===== src/rtl/bcd_counter_8digit.sv =====
// Eight-digit packed-BCD up/down counter stepped by an internal prescaler tick.
// The stepped value, tick and wrap flags are registered together on the step edge.
module bcd_counter_8digit #(
  parameter int CLK_FREQ_HZ = 50_000_000,
  parameter int TICK_HZ     = 1
) (
  input  logic        clock,
  input  logic        reset,
  input  logic        enable,
  input  logic        up,
  input  logic        clear,
  input  logic        load,
  input  logic [31:0] load_value,
  output logic [31:0] bcd,
  output logic        tick,
  output logic        wrap
);

  localparam int DIV = CLK_FREQ_HZ / TICK_HZ;
  localparam int PW  = (DIV > 1) ? $clog2(DIV) : 1;
  localparam logic [PW-1:0] PRESC_LAST = PW'(DIV - 1);

  logic [PW-1:0] presc;
  logic          step;
  logic [31:0]   load_sat;
  logic [31:0]   step_value;
  logic          step_wrap;
  logic          chain_carry;
  logic [3:0]    chain_digit;
  logic [3:0]    load_digit;

  assign step = enable && (presc == PRESC_LAST);

  // Out-of-range nibbles on a load are clamped to 9 so bcd always holds valid digits.
  always_comb begin
    load_sat   = '0;
    load_digit = '0;
    for (int i = 0; i < 8; i++) begin
      load_digit          = load_value[4*i +: 4];
      load_sat[4*i +: 4]  = (load_digit > 4'd9) ? 4'd9 : load_digit;
    end
  end

  // Ripple carry/borrow: a carry surviving past digit 7 means the count wrapped.
  always_comb begin
    step_value  = bcd;
    chain_carry = 1'b1;
    chain_digit = '0;
    for (int i = 0; i < 8; i++) begin
      chain_digit = bcd[4*i +: 4];
      if (chain_carry) begin
        if (up) begin
          if (chain_digit == 4'd9) begin
            chain_digit = 4'd0;
          end else begin
            chain_digit = chain_digit + 4'd1;
            chain_carry = 1'b0;
          end
        end else begin
          if (chain_digit == 4'd0) begin
            chain_digit = 4'd9;
          end else begin
            chain_digit = chain_digit - 4'd1;
            chain_carry = 1'b0;
          end
        end
      end
      step_value[4*i +: 4] = chain_digit;
    end
    step_wrap = chain_carry;
  end

  always_ff @(posedge clock) begin
    if (reset || clear) begin
      bcd   <= '0;
      presc <= '0;
      tick  <= 1'b0;
      wrap  <= 1'b0;
    end else if (load) begin
      bcd   <= load_sat;
      presc <= '0;
      tick  <= 1'b0;
      wrap  <= 1'b0;
    end else begin
      tick <= step;
      wrap <= step && step_wrap;
      if (step) begin
        presc <= '0;
        bcd   <= step_value;
      end else if (enable) begin
        presc <= presc + PW'(1);
      end
    end
  end

endmodule


===== config.mk =====
export PLATFORM = ihp-sg13g2
export DESIGN_NAME = bcd_counter_8digit
export DESIGN_NICKNAME = d
export VERILOG_FILES = /design/src/rtl/bcd_counter_8digit.sv
export SDC_FILE = /design/constraint.sdc
export NUM_CORES = 1
export LEC_CHECK = 0
export BUFFER_PORTS_ARGS = -buffer_cell sg13g2_buf_4
export CAP_MARGIN = 20
export CORE_MARGIN = 22
export CORE_UTILIZATION = 55
export DETAILED_ROUTE_END_ITERATION = 12
export GPL_ROUTABILITY_DRIVEN = 0
export PLACE_DENSITY_LB_ADDON = 0.08
export SYNTH_ARGS = -nofsm -noshare
export SYNTH_HDL_FRONTEND = slang
export SYNTH_SLANG_ARGS = --single-unit

===== constraint.sdc =====
create_clock -name clock -period 1.7 [get_ports clock]
set_input_delay 0.17 -clock clock [delete_from_list [all_inputs] [get_ports clock]]
set_output_delay 0.17 -clock clock [all_outputs]
set_load 0.05 [all_outputs]

==> metrics.md, run 1 <==
| Metric | Value |
|---|---|
| Part of the power in combinational logic | 11.3% |
| Endpoints failing setup | 0 |
| Clock transition at path regs | 0.03 ns |
| F_max | 0.639 GHz |
| Leakage | 0.315 uW |
| Register area share after synthesis | 36.9% |
| Pins over their fanout limit | 1 |
| Area share of the largest cell type after synthesis | 36.9% |
| Placed inst area | 9430 um^2 |
| Failing checks | max-fanout violations |
| CTS tree | built |
| Die area | 27000 um^2 |
| Least-Margin Pin Slew | 0.337 ns |
| Core area | 14100 um^2 |
| Syn Area/Cell | 13.8 um^2 |
| Max clock buf depth | 2 |
| Design Power | 3500 uW |
| YS warnings | 1 |
| Final Skew | 0.00635 ns |
| Crit path kind | register to register |
| NetSw | 677 uW |
| Tap cells | 0 |
| Number of synthesized register bits | 60 |
| Commonest cells post-synth | 73 x nor2_1, 60 x dfrbpq_1, 49 x buf_1, 43 x o21ai_1, 34 x a21oi_1 |
| Worst Path Max Fanout | 8 |
| Share of cells above drive strength 1 | 13.4% |
| Pre-antenna DRT Iters | 4 |
| Post-Route WL | 16.8 mm |
| Fin crit share | 92.1% |
| Arrival @ worst endpoint | 1.75 ns |
| Final Critical Period | 1.57 ns |
| Number of diodes | 0 |
| Detailed router's first-iteration violation count | 266 |
| FP Rows | 31 |
| Total number of H-tree levels | 4 |
| Pin count of the biggest net entering global routing | 17 |
| RSZ-0062 raised after global routing | true |
| Filler instances | 713 |
| Antenna-violating nets left | 0 |
| Clock Latency Late Sink | 0.33 ns |
| Peak supply drop | 0.00629 V |
| Avg WL per Cell | 22.9 um |
| Critical-path top delay cell | nand3_1 |
| Primary FF master, synth | dfrbpq_1 |
| DRC errors left | 0 |
| Cell taking the most area after synthesis | dfrbpq_1 |
| Final Cell Area | 9880 um^2 |
| Endpoints failing hold | 0 |
| Worst Hold Class | input port to register |
| Cells after DPL | 709 |
| Post-detail-place hpwl | 13.3 mm |
| Congestion Overflow GR | 0 |
| Int Pwr | 2820 uW |
| Setup crit end kind | register |
| Max incr delay on CP | 0.29 ns |
| Max-slew violations | 0 |
| IO buf count | 71 |
| I/O pins | 72 |
| Synth unique cells | 29 |
| First-pass GRT wire length | 26.4 mm |
| Worst path required time | 1.88 ns |
| CP cell instances | nor3_1 > o21ai_1 > nor4_2 > nand3_1 > xor2_1 > a221oi_1 |
| Power per cell area | 354 nW/um^2 |
| Die W | 164 um |
| Flop pwr share | 56.3% |
| Slew headroom | 86.5% |
| Clk pwr share | 32.4% |
| Vias in the first global route | 4235 |
| Placement Setup Slack | 0.00859 ns |
| Initial antenna violation count | 0 |
| Root Buffer | buf_4 |
| Outcome | finished with violations |
| Starting Density | 56.7% |
| Final setup margin | 0.135 ns |
| Switching Fraction | 19.3% |
| CTS Buf Count | 17 |
| Synthesized area | 7980 um^2 |
| Synth area leaders | dfrbpq_1 37%, nor2_1 6.6%, o21ai_1 4.9%, buf_1 4.5%, a21oi_1 3.9% |
| Die Ht | 164 um |
| Total Routing Usage GR | 8.53% |
| Mapped Cells | 579 |
| Post-route insts no fill | 733 |
| Final nets | 769 |
| Crit path launch type | register |
| DR vias | 4388 |
| Vias per inst | 5.99 |
| Most frequent cell after synthesis | nor2_1 |
| Max-cap viol count | 0 |
| Sink Count | 60 |
| Layout area overhead | 23.9% |
## routing by layer
layer / wire length [um] / GRT usage (%) / vias up
Metal5: 0 / 0 / -
Metal4: 738 / 0.155 / 0
Metal3: 7010 / 12.3 / 116
Metal2: 9010 / 23.0 / 1978
Metal1: - / - / 2294
## through the flow
step / hold slack, ns / TNS, ns / utilization, %
finish: 0.0269 / 0 / 70.3
global route: 0.00341 / -0.00881 / 70.3
CTS: 0.00235 / 0 / 70.0
detailed placement: 0.322 / 0 / 67.0
global placement: 0.321 / 0 / 67.0
floorplan: 0.266 / 0 / -
## cells in the final DEF, fill, tap and decap left out, drive strengths merged, types with 14 or more instances in the layout
master	n
a221oi	19
inv	29
dfrbpq	60
buf	148
nand2	32
xor2	21
o21ai	43
a21oi	34
mux2	14
or2	15
nor2	73
xnor2	21
and2	16
nand3	33
nor3	25
tiehi	60
## state kept, by name, summed over array words and instances (netlist names)
register / flops
bcd: 32
wrap: 1
presc: 26
tick: 1
## critical path: cells and delay by family (launching register included)
family           cells  cell delay, ns
AO/OA/AOI/OAI        2            0.30
AND/OR/NAND/NOR      3            0.71
XOR/XNOR             1            0.15
flip-flops           1            0.26
## worst paths after layout
| kind | cells after the start | to | slack [ns] | startpoint |
|---|---|---|---|---|
| worst max-delay path | 6 | bcd[24] | 0.13 | bcd[11] |
| worst min-delay path | 3 | bcd[15] | 0.03 | load_value[15] |
| worst max register to register | 6 | bcd[24] | 0.13 | bcd[11] |
| worst min register to register | 2 | presc[15] | 0.33 | presc[15] |
## cells by family (layout without fill, tap and decap cells)
group,count (synthesis),after routing,share of synthesized area [%]
multiplexers,14,14,3.18
AND/OR/NAND/NOR,264,264,30.1
other,1,60,0.0910
AO/OA/AOI/OAI,115,115,14.9
buffers and inverters,83,178,7.19
XOR/XNOR,42,42,7.64
flip-flops,60,60,36.9
## repair_timing
| item | 4_1_cts | 5_1_grt |
|---|---|---|
| setup endpoints to repair | 1 | 9 |
| resized for setup | 0 | 2 |
| pin swaps | 1 | 1 |
| hold endpoints to repair | 0 | 1 |
| hold buffers | 0 | 1 |
| setup buffers | 1 | 1 |
## final cells by class
type	count	area, um^2	area share (%)
clock inverter	4	21.8	0.220
timing repair buffer	132	1490	15.1
tie	60	435	4.41
sequential	60	2940	29.7
multi-input combinational	435	4470	45.2
inverter	25	136	1.38
clock buffer	17	392	3.97
## power by group through the flow
stage | Sequential [uW] | Clock (uW) | Combinational, uW
2_1_floorplan | 2010 | 0 | 217
3_3_place_gp | 1990 | 0 | 380
3_5_place_dp | 1990 | 0 | 389
4_1_cts | 1970 | 1160 | 391
5_1_grt | 1970 | 1220 | 434
6_report | 1970 | 1130 | 396
(Power assumes the default switching activity.)
==> run 2: changes to the inputs <==
--- a/config.mk
+++ b/config.mk
@@ -11,7 +11,7 @@
 export CORE_UTILIZATION = 55
 export DETAILED_ROUTE_END_ITERATION = 12
 export GPL_ROUTABILITY_DRIVEN = 0
-export PLACE_DENSITY_LB_ADDON = 0.08
+export PLACE_DENSITY_LB_ADDON = 0.25
 export SYNTH_ARGS = -nofsm -noshare
 export SYNTH_HDL_FRONTEND = slang
 export SYNTH_SLANG_ARGS = --single-unit
==> constraint.sdc (replaced) <==
create_clock -name clock -period 1.7 [get_ports clock]
set_input_delay 0.255 -clock clock [delete_from_list [all_inputs] [get_ports clock]]
set_output_delay 0.255 -clock clock [all_outputs]
set_load 0.05 [all_outputs]
==> run 2 against run 1 <==
  * The run still ends with max-fanout violations unresolved
  * Via count grew 3.4%
  * Clock power is essentially flat
  * First-iteration DRC count up 14%
  * Sequential share of layout area grew 0.071 points
  * Clock skew decreased by 0.0019 ns
  * Sequential power hardly changed
  * Design area is 0.24% lower
  * Non-clock buffer count decreased by 3
  * Sequential cell count unchanged
  * Final cell count shrank 0.41%
  * Die area is the same
  * Utilization shrank 0.17 points
  * Critical path type unchanged
  * Critical endpoint unchanged
  * Largest power group unchanged
==> metrics.md, run 2 (synthesis gave the netlist of run 1 again) <==
| Metric | Value |
|---|---|
| Final nets | 766 |
| Starting Density | 56.7% |
| Share of cells above drive strength 1 | 13.4% |
| Tap cells | 0 |
| Clock Latency Late Sink | 0.33 ns |
| Pins over their fanout limit | 1 |
| DR vias | 4535 |
| Filler instances | 691 |
| Worst R2R Start | bcd[9] |
| Hold-fix buffers, CTS | 0 |
| Multi-input gate area in the final layout | 4470 um^2 |
| Initial antenna violation count | 0 |
| Worst Path Max Fanout | 6 |
| Pin count of the biggest net entering global routing | 17 |
| Endpoints failing hold | 0 |
| Crit path kind | register to register |
| Die W | 164 um |
| RSZ-0062 raised after global routing | false |
| Worst Hold Slack | 0.0958 ns |
| Hold_sp | load_value[26] |
| Register bank with the most flops | bcd |
| Worst Hold Class | input port to register |
| CTS tree | built |
| First-pass GRT wire length | 26.9 mm |
| Post-detail-place hpwl | 13.8 mm |
| Final Critical Period | 1.61 ns |
| Vias per inst | 6.21 |
| F_max | 0.622 GHz |
| I/O pins | 72 |
| Reg2reg setup slack | 0.09 ns |
| Max-slew violations | 0 |
| IO buf count | 71 |
| Arrival @ worst endpoint | 1.80 ns |
| Outcome | finished with violations |
| Leakage | 0.318 uW |
| Die Ht | 164 um |
| Max-cap viol count | 0 |
| Total Routing Usage GR | 8.72% |
| Peak supply drop | 0.00974 V |
| Clock transition at path regs | 0.03 ns |
| Layout area overhead | 23.6% |
| Crit path launch | bcd[9] |
| Post-Route WL | 17.2 mm |
| Total number of H-tree levels | 4 |
| Die area | 27000 um^2 |
| DRC errors left | 0 |
| Placement Setup Slack | -0.00799 ns |
| FP Rows | 31 |
| Detailed router's first-iteration violation count | 302 |
| Antenna-violating nets left | 0 |
| Crit path launch type | register |
| Worst path required time | 1.89 ns |
| Max FFs per register | 32 |
| Commonest cells after routing, fill and taps aside | 73 x nor2_1, 72 x buf_4, 60 x dfrbpq_1, 60 x tiehi, 54 x buf_1 |
| Number of diodes | 0 |
| CTS Buf Count | 17 |
| Most common cell after layout, fill and taps aside | nor2_1 |
| CP Capture Point | bcd[24] |
| Root Buffer | buf_4 |
| Power per cell area | 355 nW/um^2 |
| Pre-antenna DRT Iters | 5 |
| Congestion Overflow GR | 0 |
| Top flop regs | bcd x32, presc x26 |
| Setup crit end kind | register |
| Least-Margin Pin Slew | 0.325 ns |
| Slew headroom | 87.0% |
| Max clock buf depth | 2 |
| Endpoints failing setup | 0 |
| Final setup margin | 0.0912 ns |
| Sequential Area | 2940 um^2 |
| Reg2reg path depth | 6 |
| Sink Count | 60 |
| Failing checks | max-fanout violations |
| Crit Reg-Reg Endpoint | bcd[24] |
| Vias in the first global route | 4222 |
| Final Skew | 0.00447 ns |
| Avg WL per Cell | 23.5 um |
| Fin crit share | 94.6% |
| Core area | 14100 um^2 |
-- run 2: cell count changes in the layout (fill, tap and decap cells not counted) --
cell | before | now
nor2_2 | 1 | 0
buf_1 | 56 | 54
nor4_2 | 4 | 5
nor4_1 | 8 | 7
nor2_1 | 72 | 73
dlygate4sd3_1 | 1 | 0
-- run 2: cell type report --
cell class,instances,share of cell area (%)
Inverter,25,1.38
Sequential cell,60,29.8
Clock buffer,17,3.98
Multi-Input combinational cell,435,45.4
Tie cell,60,4.42
Clock inverter,4,0.221
Timing Repair Buffer,129,14.8
-- run 2: what timing repair did --
action	4_1_cts	5_1_grt
endpoints found under the setup margin	0	8
gates resized for setup	0	2
setup buffers	0	1
-- run 2: worst min-delay path by stage --
stage	endpoint	depth (start not counted)
6_report	bcd[26]	3
5_1_grt	bcd[26]	3
4_1_cts	bcd[26]	3
3_5_place_dp	presc[15]	2
3_3_place_gp	presc[22]	2
2_1_floorplan	presc[22]	2
-- run 2: worst max-delay path, cell delays in order, from the launching register on --
cell	delay (ns)
dfrbpq_1	0.23
nor2_1	0.23
o21ai_1	0.15
nor4_2	0.27
nand3_1	0.29
xor2_1	0.16
a221oi_1	0.16
-- run 2: power breakdown --
part	switching [uW]	internal, uW
Combinational	231	162
Sequential	27.1	1940
Clock	425	714
-- run 2: metal layers --
| layer | global-route usage [%] | wire length [um] | part of all wire [%] |
|---|---|---|---|
| Metal5 | 0 | 27 | 0.16 |
| Metal4 | 0.0516 | 987 | 5.7 |
| Metal3 | 12.3 | 7070 | 41 |
| Metal2 | 24.0 | 9100 | 53 |
-- run 2: through the flow --
stage               utilization [%]  cells   TNS, ns  instance area [um^2]  power, uW
floorplan                         -    638         0                  8400       2230
global placement               67.0    708         0                  9420       2360
global route                   70.1    730         0                  9860       3610
detailed placement             67.0    708  -0.00799                  9420       2380
finish                         70.1    730         0                  9860       3500
CTS                            69.9    729         0                  9830       3520
==> run 3: changes to the inputs <==
--- a/config.mk
+++ b/config.mk
@@ -5,13 +5,14 @@
 export SDC_FILE = /design/constraint.sdc
 export NUM_CORES = 1
 export LEC_CHECK = 0
-export BUFFER_PORTS_ARGS = -buffer_cell sg13g2_buf_4
 export CAP_MARGIN = 20
 export CORE_MARGIN = 22
 export CORE_UTILIZATION = 55
 export DETAILED_ROUTE_END_ITERATION = 12
+export DONT_BUFFER_PORTS = 1
 export GPL_ROUTABILITY_DRIVEN = 0
 export PLACE_DENSITY_LB_ADDON = 0.25
+export RECOVER_POWER = 25
 export SYNTH_ARGS = -nofsm -noshare
 export SYNTH_HDL_FRONTEND = slang
 export SYNTH_SLANG_ARGS = --single-unit
==> run 3 against run 2 <==
  * Critical path depth unchanged
  * The flow still finishes with violations (max-fanout violations)
  * Clock skew increased by 0.0033 ns
  * Sequential cell count unchanged
  * Utilization decreased by 7.5 points
  * Maximum frequency increased by 2.4%
  * Sequential power about the same
==> metrics.md, run 3 (synthesis gave the netlist of run 1 again) <==
| Metric | Value |
|---|---|
| Outcome | finished with violations |
| Failing checks | max-fanout violations |
| Final nets | 694 |
| Crit path launch type | register |
| Hold-fix buffers, CTS | 0 |
| Leakage | 0.361 uW |
| I/O pins | 72 |
| Hold path cells | 1 |
| Antenna-violating nets left | 0 |
| Final setup margin | 0.129 ns |
| Congestion Overflow GR | 0 |
| Register bank with the most flops | bcd |
| Post-detail-place hpwl | 12.7 mm |
| DRC errors left | 0 |
| Pre-antenna DRT Iters | 4 |
| Final Critical Period | 1.57 ns |
| Reg2reg setup slack | 0.13 ns |
| Hold worst-path end | bcd[3] |
| Post-Route WL | 16.3 mm |
| Worst R2R Start | presc[13] |
| Placement Setup Slack | 0.0665 ns |
| First-pass GRT wire length | 26.1 mm |
| Setup TNS | 0 ns |
| Slew headroom | 85.6% |
| Starting Density | 56.7% |
| Buf/Inv on CP | 0 |
| Max-slew violations | 0 |
| Hold_sp | load |
| Max clock buf depth | 2 |
| Total number of H-tree levels | 4 |
| Final Util | 62.6% |
| Top flop regs | bcd x32, presc x26 |
| Total Routing Usage GR | 8.47% |
| Vias in the first global route | 4051 |
| Peak supply drop | 0.00650 V |
| Reg2reg path depth | 6 |
| Root Buffer | buf_4 |
| Max incr delay on CP | 0.29 ns |
| Worst Path Max Fanout | 5 |
| Max-cap viol count | 0 |
| Sink Count | 60 |
| Filler instances | 760 |
| Die area | 27000 um^2 |
| Endpoints failing setup | 0 |
| Initial antenna violation count | 0 |
| Share of cells above drive strength 1 | 3.80% |
| Kind of cell adding the most delay to the critical path | simple AND/OR/NAND/NOR gates |
| Setup crit end kind | register |
| Least-Margin Pin Slew | 0.361 ns |
| Clock Latency Late Sink | 0.33 ns |
| F_max | 0.637 GHz |
| Worst path required time | 1.88 ns |
| CTS Buf Count | 17 |
| Die W | 164 um |
| Crit path kind | register to register |
| FP Rows | 31 |
| Worst Hold Slack | 0.0214 ns |
| Vias per inst | 6.35 |
| RSZ-0062 raised after global routing | false |
| Detailed router's first-iteration violation count | 233 |
| Avg WL per Cell | 24.7 um |
| Layout area overhead | 10.4% |
| CP cell instances | nand4_1 > nor4_2 > and4_1 > nand3_1 > mux2_1 > nor3_1 |
| Max FFs per register | 32 |
| Clock transition at path regs | 0.03 ns |
| Arrival @ worst endpoint | 1.75 ns |
| Critical-path top delay cell | and4_1 |
| IO buf count | 0 |
| Worst Hold Class | input port to register |
| DR vias | 4177 |
| Endpoints failing hold | 0 |
| Die Ht | 164 um |
| Number of diodes | 0 |
| Crit Reg-Reg Endpoint | bcd[21] |
| Pins over their fanout limit | 1 |
| Fin crit share | 92.4% |
| Core area | 14100 um^2 |
| Commonest cells after routing, fill and taps aside | 73 x nor2_1, 60 x dfrbpq_1, 60 x tiehi, 53 x buf_1, 43 x o21ai_1 |
| Power per cell area | 386 nW/um^2 |
| CTS tree | built |
| Most common cell after layout, fill and taps aside | nor2_1 |
| Pin count of the biggest net entering global routing | 56 |
| Tap cells | 0 |
| Final Skew | 0.00780 ns |
-- run 3: through the flow --
step                      area (um^2)  total power [uW]  instances
after global routing             8810              3500        658
after global placement           8380              2260        635
final                            8810              3400        658
after floorplan                  8400              2230        638
after detailed placement         8380              2270        635
after CTS                        8790              3410        656
-- run 3: how the worst max path moves through the flow --
stage	startpoint	endpoint	slack, ns	cells after the start
final	presc[13]	bcd[21]	0.13	6
after global routing	presc[0]	presc[20]	0.0007	6
after CTS	presc[13]	bcd[31]	0.06	7
after detailed placement	enable	bcd[31]	0.07	7
after global placement	enable	bcd[31]	0.11	7
after floorplan	bcd[0]	bcd[31]	0.07	9
-- run 3: cell type report --
type                       count  area, um^2  area share, %
clock inverter                 4        21.8          0.247
clock buffer                  17         392           4.45
tie                           60         435           4.94
multi-input combinational    435        4460           50.6
timing repair buffer          57         426           4.84
inverter                      25         136           1.55
sequential                    60        2940           33.4
-- run 3: power breakdown --
group          internal (uW)  switching, uW
registers               1940           22.8
logic                   97.2            195
clock network            714            426
total                   2750            644
-- run 3: timing repair --
item,in CTS,in global routing
endpoints found under the setup margin,0,7
gates resized for setup,0,1
setup buffers,0,2
-- run 3: per-layer routing --
layer	global-route usage, %	up-vias	wire (um)
Metal1	-	2154	-
Metal2	23.0	1907	9110
Metal4	0.0516	0	459
Metal5	0	-	0
Metal3	12.2	116	6710
